**config.mk**
```make
export PLATFORM = ihp-sg13g2
export DESIGN_NAME = sort_sequencer
export DESIGN_NICKNAME = d
export VERILOG_FILES = /design/src/rtl/sort_pkg.sv /design/src/rtl/dwell_timer.sv /design/src/rtl/sort_sequencer.sv
export SDC_FILE = /design/constraint.sdc
export NUM_CORES = 1
export LEC_CHECK = 0
export ABC_AREA = 1
export BUFFER_PORTS_ARGS = -buffer_cell sg13g2_buf_1
export CAP_MARGIN = 20
export CORE_MARGIN = 20
export CORE_UTILIZATION = 35
export DETAILED_ROUTE_END_ITERATION = 8
export GPL_ROUTABILITY_DRIVEN = 0
export PLACE_DENSITY = 0.56
export SYNTH_ARGS = -nofsm -noshare
export SYNTH_HDL_FRONTEND = slang
export SYNTH_SLANG_ARGS = --single-unit
```
**constraint.sdc**
```tcl
create_clock -name CLK100MHZ -period 2.8 [get_ports CLK100MHZ]
set_input_delay 0.28 -clock CLK100MHZ [delete_from_list [all_inputs] [get_ports CLK100MHZ]]
set_output_delay 0.28 -clock CLK100MHZ [all_outputs]
set_load 0.03 [all_outputs]
```
**src/rtl/sort_pkg.sv**
```systemverilog
// sort_pkg: shared state encoding, default sizing and index-width helper for sort_sequencer.
package sort_pkg;
    typedef enum logic [1:0] {IDLE, SORT, SHOW} state_t;
    localparam int DEPTH_DEFAULT = 8;
    localparam int WIDTH_DEFAULT = 16;
    localparam int DWELL_DEFAULT = 100000000;
    function automatic int idx_width(input int depth);
        return (depth < 2) ? 1 : $clog2(depth);
    endfunction
endpackage

```
**src/rtl/dwell_timer.sv**
```systemverilog
// dwell_timer: free-running 0..DWELL_CYCLES-1 counter with enable and sync clear;
// o_tc pulses on the enabled terminal cycle.
module dwell_timer #(
    parameter int DWELL_CYCLES = 100000000
) (
    input  logic i_clk,
    input  logic i_rst_n,
    input  logic i_en,
    input  logic i_clr,
    output logic o_tc
);
    localparam int CW = (DWELL_CYCLES > 1) ? $clog2(DWELL_CYCLES) : 1;
    logic [CW-1:0] r_cnt;
    assign o_tc = i_en && (r_cnt == CW'(DWELL_CYCLES - 1));
    always_ff @(posedge i_clk or negedge i_rst_n) begin
        if (!i_rst_n)
            r_cnt <= '0;
        else if (i_clr)
            r_cnt <= '0;
        else if (i_en)
            r_cnt <= o_tc ? '0 : r_cnt + CW'(1);
    end
endmodule

```
**src/rtl/sort_sequencer.sv**
```systemverilog
// sort_sequencer: loads up to DEPTH values, bubble-sorts them in place, then cycles them on outputVal.
// Define SORT_DESCENDING_EN to sort and present largest first.
module sort_sequencer
    import sort_pkg::*;
#(
    parameter int DEPTH        = DEPTH_DEFAULT,
    parameter int WIDTH        = WIDTH_DEFAULT,
    parameter int DWELL_CYCLES = DWELL_DEFAULT
) (
    input  logic                        CLK100MHZ,
    input  logic                        CPU_RESETN,
    input  logic                        load_valid,
    input  logic [WIDTH-1:0]            load_data,
    output logic                        load_ready,
    input  logic                        start,
    input  logic                        clear,
    output logic                        busy,
    output logic                        done,
    output logic [idx_width(DEPTH)-1:0] out_index,
    output logic [WIDTH-1:0]            outputVal
);
    localparam int IW = idx_width(DEPTH);
    localparam int CW = IW + 1;

    state_t          r_state, w_next;
    logic [WIDTH-1:0] r_mem [DEPTH];
    logic [CW-1:0]   r_count, w_cnt_post;
    logic [IW-1:0]   r_i, r_limit, r_rd, r_oidx, w_limit0;
    logic            r_swapped;
    logic [WIDTH-1:0] r_out, w_a, w_b;
    logic            w_xfer, w_swap, w_last, w_sort_exit, w_tc, w_enter_show, w_rd_wrap;

    assign load_ready = (r_state == IDLE) && (r_count < CW'(DEPTH));
    assign busy       = (r_state == SORT);
    assign done       = (r_state == SHOW);
    assign outputVal  = r_out;
    assign out_index  = r_oidx;

    assign w_xfer     = load_valid && load_ready && !clear;
    assign w_cnt_post = r_count + CW'(w_xfer);
    assign w_a        = r_mem[r_i];
    assign w_b        = r_mem[r_i + IW'(1)];
`ifdef SORT_DESCENDING_EN
    assign w_swap     = (r_state == SORT) && (w_a < w_b);
`else
    assign w_swap     = (r_state == SORT) && (w_a > w_b);
`endif
    assign w_last      = (r_i == r_limit - IW'(1));
    assign w_sort_exit = w_last && (!(r_swapped || w_swap) || r_limit == IW'(1));
    assign w_limit0    = IW'(((r_state == IDLE) ? w_cnt_post : r_count) - CW'(1));
    assign w_enter_show = (w_next == SHOW) && (r_state != SHOW);
    assign w_rd_wrap    = ({1'b0, r_rd} == r_count - CW'(1));

    always_comb begin
        w_next = r_state;
        if (clear)
            w_next = IDLE;
        else if (r_state == IDLE && start)
            w_next = (w_cnt_post >= CW'(2)) ? SORT : (w_cnt_post == CW'(1)) ? SHOW : IDLE;
        else if (r_state == SORT && w_sort_exit)
            w_next = SHOW;
        else if (r_state == SHOW && start && r_count >= CW'(2))
            w_next = SORT;
    end

    // Storage is deliberately left unreset; only count decides which entries are live.
    always_ff @(posedge CLK100MHZ) begin
        if (w_xfer)
            r_mem[r_count[IW-1:0]] <= load_data;
        else if (w_swap && !clear) begin
            r_mem[r_i]          <= w_b;
            r_mem[r_i + IW'(1)] <= w_a;
        end
    end

    always_ff @(posedge CLK100MHZ or negedge CPU_RESETN) begin
        if (!CPU_RESETN) begin
            r_state   <= IDLE;
            r_count   <= '0;
            r_i       <= '0;
            r_limit   <= '0;
            r_swapped <= 1'b0;
            r_rd      <= '0;
            r_out     <= '0;
            r_oidx    <= '0;
        end else begin
            r_state <= w_next;
            if (clear)
                r_count <= '0;
            else if (w_xfer)
                r_count <= w_cnt_post;
            if (w_next == SORT && r_state != SORT) begin
                r_i       <= '0;
                r_limit   <= w_limit0;
                r_swapped <= 1'b0;
            end else if (r_state == SORT) begin
                r_i       <= w_last ? '0 : r_i + IW'(1);
                r_limit   <= w_last ? r_limit - IW'(1) : r_limit;
                r_swapped <= !w_last && (r_swapped || w_swap);
            end
            if (w_enter_show)
                r_rd <= '0;
            else if (r_state == SHOW && w_tc)
                r_rd <= w_rd_wrap ? '0 : r_rd + IW'(1);
            // Output register lags rd by one edge so each value sits exactly one dwell period.
            if (r_state == SHOW && !clear) begin
                r_out  <= r_mem[r_rd];
                r_oidx <= r_rd;
            end
        end
    end

    dwell_timer #(.DWELL_CYCLES(DWELL_CYCLES)) u_dwell (
        .i_clk   (CLK100MHZ),
        .i_rst_n (CPU_RESETN),
        .i_en    (r_state == SHOW),
        .i_clr   (w_enter_show),
        .o_tc    (w_tc)
    );
endmodule

```
Word level (Yosys, flattened, before mapping)
Memory sizes are Yosys's and may differ from the RTL's. A register that Yosys moved wholly into a read port is not among the register bits.
Cells that the tools add are included.
{"block": "op_classes", "n_lt_le_gt_ge": 4, "mux": 31, "n_eq_ne": 11, "addsub": 7, "n_reduce_logical": 30}
{"operator": "2-to-1 mux 27 bit", "n": 3}
{"operator": "2-to-1 mux 3 bit", "n": 11}
{"operator": "adder 27 x 1 -> 27 bit, second input constant", "n": 1}
{"operator": "== test 27 bit, second input constant", "n": 1}
{"operator": "> comparator 16 bit", "n": 1}
{"operator": "logical AND 1 bit", "n": 16}
{"operator": "2-to-1 mux 16 bit", "n": 1}
{"operator": "OR reduction 16 bit", "n": 1}
{"operator": "2-to-1 mux 2 bit", "n": 6}
{"operator": "nonzero test 2 bit", "n": 5}
{"operator": ">= comparator 4 x 2 -> 1 bit, second input constant", "n": 2}
{"operator": "2-to-1 mux 1 bit", "n": 8}
{"operator": "2-to-1 mux 4 bit", "n": 2}
{"operator": "adder 3 x 1 -> 3 bit, second input constant", "n": 2}
{"operator": "subtractor 3 x 1 -> 3 bit, second input constant", "n": 2}
{"operator": "adder 4 x 1 -> 4 bit", "n": 1}
{"operator": "== test 2 x 1 -> 1 bit, second input constant", "n": 2}
{"operator": "== test 2 bit, second input constant", "n": 2}
{"operator": "== test 3 x 4 -> 1 bit", "n": 1}
{"operator": "== test 4 x 1 -> 1 bit, second input constant", "n": 1}
{"operator": "zero test 1 bit", "n": 4}
{"operator": "< comparator 4 bit, second input constant", "n": 1}
{"operator": "subtractor 4 x 1 -> 4 bit, second input constant", "n": 1}
{"operator": "== test 3 x 1 -> 1 bit, second input constant", "n": 1}
{"operator": "other kinds (6)", "n": 7}
{"block": "word_totals", "register_bits": 46, "n_memories": 1, "output_inout_bits": 22, "in_bits": 21, "ramBits": 128}
{"memory": "r_mem", "words": 8, "width": 16, "rd": 3, "rd_ports_with_merged_regs": 1, "write_ports": 2, "line_no": "sort_sequencer.sv:26", "rtl": "logic [WIDTH-1:0] r_mem [DEPTH];"}

Depth between registers and ports, before layout
Gate-level depths: netlist (run 1).
An unclocked memory read counts as a cell.
{"block": "depth", "word_depth": 16, "mapped_depth": 32}

By module
From an unflattened synthesis (run 1), not the netlist that was laid out.
{"block": "hier_totals", "cells_unflattened": 2049, "hier_area_um2": 24859.7}
{"module": "sort_sequencer", "instances": 1, "cells_each": 1863, "area_each_um2": 22205.2}
{"module": "dwell_timer", "instances": 1, "cells_each": 186, "area_each_um2": 2654.5}

Worst setup path after synthesis (run 1)
No wires, ideal clock.
{"block": "synth_path", "kind": "flip-flop to flip-flop", "from": "register r_i[1]", "to": "memory r_mem[4][14] (netlist bit)", "path_stages_with_launch": 30, "setup_slack_ns": 0.450, "n_path_buf": 8, "setup_ns": 0.128, "t_arrival_ns": 2.222, "path_cell_list": "dfrbpq_1 > buf_16 > nand2_2 > buf_8 > nor2_2 > inv_2 > nand2_2 > buf_8 > buf_8 > nand3_1 > nand2_2 > xnor2_1 > nand2_2 > nor2_2 > nand2_2 > nand2_2 > nand2_1 > nand2_2 > nand2_2 > nor2_2 > buf_8 > nand2_2 > o21ai_1 > buf_8 > nand2_2 > nor2_2 > nor2_2 > buf_8 > buf_8 > o21ai_1"}
{"element": "from (decl)", "line_no": "sort_sequencer.sv:28", "rtl": "logic [IW-1:0] r_i, r_limit, r_rd, r_oidx, w_limit0;"}
{"element": "from (signal assigned)", "line_no": "sort_sequencer.sv:97", "rtl": "r_i <= w_last ? '0 : r_i + IW'(1);"}
{"element": "to (decl)", "line_no": "sort_sequencer.sv:26"}

==> results.yml, run 1 <==
worst_setup_path:
  cp-start-kind: "flop"
  reg2reg_depth: 28
  path_common_cell: "nand2_2"
  max_stage_delay_ps: 230
  reg2reg_from: "r_i[1]$_DFFE_PN0P_"
  r2r_setup_slack_ps: -50
  cp.arrival_ps: 3080
  crit_required_ps: 3040
  crit_fanout: 6
  slowest_stage: "dfrbpq_2"
  setup.worst_path.start: "r_i[1]$_DFFE_PN0P_"
  crit_path_end: "r_mem[6][6]$_DFFE_PP_"
  path_class: "reg2reg"
  critPathCaptureType: "flop"
  rr_endpoint: "r_mem[6][6]$_DFFE_PP_"
floorplanning:
  coreArea_um2: 71500
  tap_cells: 0
  die_w_um: 311
  die_area_um2: 96500
  die_height_um: 311
  rows: 70
  start_util: 0.359
  ios: 43
power_and_ir_drop:
  p_sw_w: 0.00569
  swShare: 0.374
  intPower_w: 0.00954
  power_leakage_nw: 2560
  vdd_ir_drop_max_uv: 12600
  p_comb_frac: 0.485
  clkPwrFrac: 0.171
  power_density_nw_per_um2: 448
  power.share.sequential: 0.344
place:
  placed_cell_area_um2: 29300
  post-dp-hpwl_mm: 62.2
  dp.cells: 2507
  io_buffers: 42
timing:
  finalClockSkew_ps: 12.5
  tightest_slew_ps: 397
  final_hold_viol_count: 0
  rsz0062_at_grt: "yes"
  fin_crit_ps: 2850
  whs_ps: 197
  drv_fanout: 1
  setup_viol: 11
  clock.fmax_ghz: 0.351
  finalMaxSlewViolations: 0
  relSlewSlack: 0.842
  min_period_over_period: 1.02
  finalWorstSetupSlack_ps: -45.9
job:
  cap_violations: 0
global_routing:
  grt-busiest-layer: "Metal2"
  grt_overflow: 0
  grtUsagemetal3: 0.173
  grt_pass1_vias: 15078
  globalRoutemetal4Util: 0.00501
  antenna_found_initial: 0
  grt_pass1_wl_mm: 112
  use_metal2: 0.239
  grt_max_degree: 17
  grt_use_total: 0.103
cts:
  clock_latency_ps: 390
  cts-root-buf: "buf_8"
  cts.sinks: 190
  clk_pin_slew_ps: 30
  tritoncts: "built"
  cts-buffers-inserted: 49
  cts_buffer_depth: 3
  h-tree-depth: 5
route:
  antenna_left: 0
  post_drt_wl_per_cell_um: 29.8
  drc_errors: 0
  drt_iter0_markers: 1171
  num_vias: 16214
  wl_mm: 79.6
  drtPass1Iterations: 5
  drt-vias-per-instance: 6.08
final_layout:
  instances_no_fill: 2666
  diodes: 0
  drive_above_1_share: 0.205
  areaGrowthSynthToFinish_pct: 32.6
  final_nets: 2687
  fin_area_um2: 34000
synth:
  avgSynthCellArea_um2: 12.3
  yosys_warnings: 1
  syn_area_um2: 25600
  ys_seq_elements: 190
  yosysSeqAreaShare: 0.363
  synth_cell_types: 34
  synth_ff_type: "dfrbpq_1"
  syn_inst: 2085
min_path:
  hold_start: "clear"
  hold_class: "in2reg"
run_status:
  violations: "max-fanout violations, negative setup slack"
  status: "complete, but fails checks"
[synth_stat cells, types with 3 or more instances]
master	count	share of area
buf_1	52	0.015
and2_1	4	0.0014
nor4_1	3	0.0013
nor3_2	4	0.0025
nand2b_1	17	0.0060
nand2_2	32	0.014
dfrbpq_1	190	0.36
nand4_1	5	0.0021
nand2_1	435	0.12
xnor2_1	12	0.0068
a221oi_1	6	0.0034
nor2b_1	22	0.0078
a21o_1	9	0.0045
inv_1	203	0.043
nor2_2	30	0.013
a22oi_1	40	0.017
nand3b_1	7	0.0035
xor2_1	8	0.0045
a21oi_1	177	0.063
buf_4	42	0.024
nor2_1	273	0.077
nand3_1	98	0.035
buf_2	34	0.012
o21ai_1	273	0.097
inv_2	14	0.0040
a21oi_2	9	0.0051
nor3_1	37	0.013
nor2b_2	4	0.0020
buf_8	30	0.028
and3_1	8	0.0040
[power by group through the flow]
stage,Clock (W),Combinational [W],Sequential (W)
5_1_grt,0.00275,0.00794,0.00530
2_1_floorplan,0,0.00377,0.00517
3_3_place_gp,0,0.00608,0.00522
3_5_place_dp,0,0.00611,0.00524
4_1_cts,0.00263,0.00634,0.00521
6_report,0.00261,0.00739,0.00524
[per-layer routing]
layer	vias up	share of wire	wire (um)
Metal5	-	0.00040	32
Metal4	4	0.074	5880
Metal3	720	0.46	36500
Metal2	7580	0.47	37200
Metal1	7910	-	-
[sequential cells by signal, summed over array words and instances (netlist names), 2 cells and up]
signal and cells:
out_index 3, outputVal 16, r_count 4, r_i 3, r_limit 3, r_mem 128
r_rd 3, r_state 2, u_dwell.r_cnt 27
[critical path: cells and delay by family, from the launching register on]
family,cells,cell delay (ps)
and+or+nand+nor,11,790
DFF,1,230
AOI/OAI and AO/OA,5,570
buffers and inverters,12,1100
[final cells by class]
class,count,area (um2)
Multi-Input combinational cell,1513,13800
Timing Repair Buffer,563,7180
Fill cell,4397,37500
Clock inverter,2,10.9
Inverter,221,1300
Tie cell,128,929
Sequential cell,190,9310
Clock buffer,49,1500
[per-stage QoR]
step	worst slack, ps	power [W]	utilization	TNS, ps
final	-45.9	0.0152	0.475	-129
after global routing	-218	0.0160	0.475	-19380
after global placement	-400	0.0113	0.409	-16110
after detailed placement	-433	0.0113	0.409	-25270
after floorplan	450	0.00893	-	0
after CTS	-12.2	0.0142	0.438	-22.8
[repair_timing]
item / in CTS / in global routing
gates resized for setup: 48 / 290
setup buffers: 29 / 93
pin swaps: 18 / 111
setup endpoints to repair: 139 / 160
hold buffers: 0 / 0
[worst min path at each step]
stage / cells past startpoint / end
6_report: 4 / r_limit[0]$_DFFE_PN0P_
5_1_grt: 4 / r_limit[0]$_DFFE_PN0P_
4_1_cts: 4 / r_limit[0]$_DFFE_PN0P_
3_5_place_dp: 2 / outputVal[5]$_DFFE_PN0P_
3_3_place_gp: 2 / outputVal[5]$_DFFE_PN0P_
2_1_floorplan: 2 / r_mem[7][6]$_DFFE_PP_
[cells in the final DEF, fill, tap and decap left out, types with 107 or more instances in the layout]
cell / synthesis / final
buf_8: 30 / 128
a21oi_1: 177 / 154
tiehi: 1 / 128
o21ai_1: 273 / 273
nand2_1: 435 / 360
buf_1: 52 / 352
nor2_1: 273 / 209
dfrbpq_1: 190 / 188
inv_1: 203 / 203
nand2_2: 32 / 107
[cells by family (layout without fill, tap and decap cells)]
kind of cell,count (synthesis),in the layout,synth area share
other,1,128,0.000283
flip-flops,190,190,0.363
AO/OA/AOI/OAI,514,514,0.189
XOR/XNOR,20,20,0.0113
AND/OR/NAND/NOR,979,979,0.305
buffers and inverters,381,835,0.131
No activity file was read; power rests on OpenSTA's default activity.
==> run 2, diff against run 1 <==
--- a/config.mk
+++ b/config.mk
@@ -15,4 +15,5 @@
 export PLACE_DENSITY = 0.56
 export SYNTH_ARGS = -nofsm -noshare
 export SYNTH_HDL_FRONTEND = slang
+export SYNTH_HIERARCHICAL = 1
 export SYNTH_SLANG_ARGS = --single-unit
==> run 2 against run 1 <==
The run still ends with max-fanout violations, negative setup slack unresolved. Sequential power barely moved. Final area fell by 5.5%. Highest routed layer unchanged. Fmax rose by 1.4%. Global-route usage barely moved. Clock skew rose by 15 ps. Routed wire length fell by 5.5%. Synthesized cell count fell by 1.7%.
==> results.yml, run 2 <==
run_status:
  status: "complete, but fails checks"
  violations: "max-fanout violations, negative setup slack"
timing:
  setup_viol: 3
  relSlewSlack: 0.795
  clock.fmax_ghz: 0.356
  final_hold_viol_count: 0
  tightest_slew_ps: 513
  finalWorstSetupSlack_ps: -6.84
  fin_crit_ps: 2810
  finalMaxSlewViolations: 0
  min_period_over_period: 1.00
  rsz0062_at_grt: "yes"
  drv_fanout: 1
  finalClockSkew_ps: 27.0
global_routing:
  grt_pass1_vias: 14853
  grt_use_total: 0.103
  antenna_found_initial: 0
  grt_max_degree: 17
  grt_pass1_wl_mm: 109
  grt_overflow: 0
min_path:
  whs_path_depth: 2
  hold_class: "in2reg"
  holdPathEnd: "r_count[1]$_DFFE_PN0P_"
  hold_start: "clear"
final_layout:
  largest_reg_flops: 128
  final_common_cell: "nand2_1"
  fill_cells: 4306
  final_nets: 2591
  final_cell_mix: "nand2_1 (451), buf_1 (288), o21ai_1 (253), nor2_1 (236), dfrbpq_1 (189)"
  diodes: 0
  regMostFlops: "r_mem"
  fin_area_um2: 32100
  drive_above_1_share: 0.175
  areaGrowthSynthToFinish_pct: 29.2
route:
  wl_mm: 75.2
  num_vias: 15451
  drtPass1Iterations: 5
  post_drt_wl_per_cell_um: 29.2
  antenna_left: 0
  drt_iter0_markers: 1064
  drc_errors: 0
  drt-vias-per-instance: 6.01
worst_setup_path:
  cp.arrival_ps: 3050
  slowest_stage: "dfrbpq_2"
  cp-start-kind: "flop"
  crit_fanout: 8
  rr_endpoint: "r_mem[7][6]$_DFFE_PP_"
  crit_required_ps: 3040
  path_class: "reg2reg"
  critPathCaptureType: "flop"
  max_stage_delay_ps: 200
  reg2reg_depth: 30
  reg2reg_from: "r_i[1]$_DFFE_PN0P_"
  r2r_setup_slack_ps: -7
power_and_ir_drop:
  vdd_ir_drop_max_uv: 11700
  finalPower_w: 0.0144
  power_density_nw_per_um2: 447
  power_leakage_nw: 2510
place:
  place_ws_ps: -164
  io_buffers: 42
  placed_cell_area_um2: 28700
  post-dp-hpwl_mm: 58.6
synth:
  synth_top_area_frac: 0.374
  ys_seq_elements: 190
  synth_common_cells: "nand2_1 (515), nor2_1 (284), o21ai_1 (253), dfrbpq_1 (190), inv_1 (181)"
  yosys_warnings: 4
  synth_area_leader_cell: "dfrbpq_1"
  syn_inst: 2049
  syn_area_um2: 24900
  synth.most_common_cell: "nand2_1"
  synth_cell_types: 34
  synth_ff_type: "dfrbpq_1"
  synth_area_leaders: "dfrbpq_1 (37%), nand2_1 (15%), o21ai_1 (9.2%)"
  yosysSeqAreaShare: 0.374
  avgSynthCellArea_um2: 12.1
cts:
  cts-buffers-inserted: 49
  cts_buffer_depth: 3
  h-tree-depth: 5
  cts.sinks: 190
  postCtsHoldBufs: 0
  clock_latency_ps: 400
  tritoncts: "built"
  cts-root-buf: "buf_8"
  clk_pin_slew_ps: 30
floorplanning:
  start_util: 0.358
  coreArea_um2: 69400
  die_area_um2: 94000
  tap_cells: 0
  die_height_um: 307
  die_w_um: 307
  rows: 69
  ios: 43
job:
  cap_violations: 0
[run 2: layout make-up]
type | count | area, um2 | share of cell area
clock buffers | 49 | 1500 | 0.0468
clock inverters | 2 | 10.9 | 0.000339
inverters | 192 | 1110 | 0.0347
multi-input cells | 1544 | 13600 | 0.424
flip-flops and latches | 190 | 9310 | 0.290
tie cells | 128 | 929 | 0.0289
repair buffers | 465 | 5650 | 0.176
[run 2: per-stage QoR]
| stage | hold slack [ps] | setup TNS, ps | cells | util |
|---|---|---|---|---|
| after floorplan | 267 | 0 | 2176 | - |
| after global placement | 277 | -5790 | 2479 | 0.414 |
| after detailed placement | 281 | -5230 | 2479 | 0.414 |
| after CTS | 153 | -147 | 2538 | 0.438 |
| after global routing | 123 | -23890 | 2570 | 0.463 |
| final | 183 | -10.9 | 2570 | 0.463 |
[run 2: worst max path at each step]
stage	start	end	slack (ps)	cells past startpoint
floorplan	r_i[0]$_DFFE_PN0P_	u_dwell/r_cnt[18]$_DFFE_PN0P_	340	23
global placement	r_i[0]$_DFFE_PN0P_	r_mem[4][12]$_DFFE_PP_	-160	30
detailed placement	r_i[1]$_DFFE_PN0P_	u_dwell/r_cnt[18]$_DFFE_PN0P_	-160	30
CTS	r_i[1]$_DFFE_PN0P_	u_dwell/r_cnt[18]$_DFFE_PN0P_	-50	30
global route	r_i[1]$_DFFE_PN0P_	r_mem[7][6]$_DFFE_PP_	-280	29
finish	r_i[1]$_DFFE_PN0P_	r_mem[7][6]$_DFFE_PP_	-7	30
[run 2: what timing repair did]
action / 4_1_cts / 5_1_grt
endpoints found under the setup margin: 99 / 165
cloned: 0 / 0
pin swaps: 6 / 52
gates resized for setup: 11 / 249
setup buffers: 9 / 33
[run 2: metal layers]
layer,wire [um],track usage
Metal2,35500,0.238
Metal3,34700,0.176
Metal4,4770,0.00365
Metal5,98,0
[run 2: logic make-up after synthesis]
family,after synthesis,synth area share
buf+inv,314,0.102
xor+xnor,13,0.00759
simple gates,1052,0.331
flops,190,0.374
mux,2,0.00146
compound gates,477,0.183
other cells,1,0.000292
[run 2: power by group]
part	switching, W	internal (W)
Combinational	0.00386	0.00259
Clock	0.000939	0.00170
Sequential	0.000494	0.00478
[run 2: critical path: cells and delay by family, from the launching register on]
family          cells  cell delay [ps]
compound gates      2              180
simple gates       18             1380
flops               1              200
buf+inv            10              850
==> run 3, diff against run 2 <==
--- a/config.mk
+++ b/config.mk
@@ -8,7 +8,6 @@
 export ABC_AREA = 1
 export BUFFER_PORTS_ARGS = -buffer_cell sg13g2_buf_1
 export CAP_MARGIN = 20
-export CORE_MARGIN = 20
 export CORE_UTILIZATION = 35
 export DETAILED_ROUTE_END_ITERATION = 8
 export GPL_ROUTABILITY_DRIVEN = 0
==> run 3 against run 2 <==
Die area down 3.2%. Critical path type unchanged. Setup slack worse by 56 ps. The flow still finishes with violations (max-fanout violations, negative setup slack). Non-clock buffer count up 73.
==> results.yml, run 3 (synthesis results as in run 2) <==
run_status:
  status: "complete, but fails checks"
  violations: "max-fanout violations, negative setup slack"
route:
  highest_layer: "Metal5"
  antenna_left: 0
  wl_metal4_mm: 6.60
  drt_iter0_markers: 1238
  post_drt_wl_per_cell_um: 29.1
  num_vias: 15898
  drc_errors: 0
  wl_mm: 76.8
  metal2Wirelength_mm: 35.0
  drt-vias-per-instance: 6.02
  dr_wl_metal3_mm: 35.1
  drtPass1Iterations: 4
timing:
  rsz0062_at_grt: "yes"
  whs_ps: 192
  drv_fanout: 1
  tightest_slew_ps: 481
  fin_crit_ps: 2860
  clock.fmax_ghz: 0.349
  setup_viol: 55
  min_period_over_period: 1.02
  relSlewSlack: 0.808
  final_hold_viol_count: 0
  finalClockSkew_ps: 8.57
  finalMaxSlewViolations: 0
  finalWorstSetupSlack_ps: -63.1
cts:
  clock_latency_ps: 390
  h-tree-depth: 5
  cts-root-buf: "buf_8"
  cts_buffer_depth: 3
  clk_pin_slew_ps: 30
  cts-buffers-inserted: 49
  tritoncts: "built"
  cts.sinks: 190
final_layout:
  areaGrowthSynthToFinish_pct: 32.2
  fin_util: 0.467
  final_cell_mix: "nand2_1 (421), buf_1 (344), o21ai_1 (253), nor2_1 (231), dfrbpq_1 (188)"
  instances_no_fill: 2643
  regMostFlops: "r_mem"
  drive_above_1_share: 0.194
  final_common_cell: "nand2_1"
  fin_area_um2: 32900
  diodes: 0
  largest_reg_flops: 128
  fill_cells: 4350
  final_nets: 2664
floorplanning:
  ios: 43
  die_area_um2: 90900
  coreArea_um2: 70400
  tap_cells: 0
  rows: 70
  start_util: 0.353
  die_height_um: 302
  die_w_um: 302
place:
  post-dp-hpwl_mm: 58.9
  dp.cells: 2494
  io_buffers: 42
  placed_cell_area_um2: 28700
worst_setup_path:
  crit_fanout: 8
  critPathCaptureType: "flop"
  path_common_cell: "nand2_2"
  path_class: "reg2reg"
  crit_required_ps: 3060
  cp.arrival_ps: 3120
  max_stage_delay_ps: 210
  cp-start-kind: "flop"
  slowest_stage: "dfrbpq_2"
power_and_ir_drop:
  finalPower_w: 0.0150
  power_density_nw_per_um2: 456
  power_leakage_nw: 2540
  vdd_ir_drop_max_uv: 14100
global_routing:
  antenna_found_initial: 0
  grt_overflow: 0
  grt_pass1_wl_mm: 110
  grt_pass1_vias: 14817
  grt_max_degree: 17
  grt_use_total: 0.108
job:
  cap_violations: 0
min_path:
  hold_class: "in2reg"
-- run 3: layout make-up --
class | count | area, um2 | area share
multi-input cells | 1544 | 13800 | 0.419
flip-flops and latches | 190 | 9310 | 0.283
repair buffers | 538 | 6210 | 0.189
clock buffers | 49 | 1500 | 0.0458
inverters | 192 | 1130 | 0.0345
tie cells | 128 | 929 | 0.0283
clock inverters | 2 | 10.9 | 0.000331
-- run 3: what timing repair did --
| action | in CTS | in global routing |
|---|---|---|
| endpoints found under the setup margin | 152 | 165 |
| hold buffers | 0 | 0 |
| pin swaps | 9 | 99 |
| resized for setup | 25 | 296 |
| setup buffers | 18 | 87 |
-- run 3: critical path: cells and delay by family, from the launching register on --
family                 cells  cell delay [ps]
AND/OR/NAND/NOR           17             1420
AO/OA/AOI/OAI              3              170
buffers and inverters     10              920
flip-flops                 1              210
-- run 3: power by group --
| part | total, W | switching (W) | internal [W] |
|---|---|---|---|
| clock network | 0.00262 | 0.000919 | 0.00170 |
| logic | 0.00709 | 0.00410 | 0.00299 |
| registers | 0.00529 | 0.000511 | 0.00478 |
| total | 0.0150 | 0.00553 | 0.00947 |
-- run 3: metrics by stage --
step                      TNS (ps)  setup WS [ps]
after CTS                    -6.71          -6.70
after detailed placement    -15890           -234
final                        -1190          -63.1
after global routing        -15050           -197
after floorplan                  0            341
after global placement      -13210           -212
-- run 3: per-layer routing --
metal | global-route usage | up-vias
Metal1 | - | 7851
Metal2 | 0.247 | 7238
Metal3 | 0.183 | 790
Metal4 | 0.00633 | 19
Metal5 | 0 | -
-- run 3: final timing paths --
| kind | slack (ps) | depth (start not counted) | start | end |
|---|---|---|---|---|
| setup / recovery | -60 | 30 | r_i[0]$_DFFE_PN0P_ | r_mem[2][7]$_DFFE_PP_ |
| hold / removal | 190 | 2 | clear | r_count[2]$_DFFE_PN0P_ |
| setup reg to reg | -60 | 30 | r_i[0]$_DFFE_PN0P_ | r_mem[2][7]$_DFFE_PP_ |
| hold reg to reg | 290 | 2 | outputVal[4]$_DFFE_PN0P_ | outputVal[4]$_DFFE_PN0P_ |
| max in group asynchronous | 1970 | 3 | CPU_RESETN | r_swapped$_DFFE_PN0P_ |
| min in group asynchronous | 280 | 1 | CPU_RESETN | out_index[1]$_DFFE_PN0P_ |
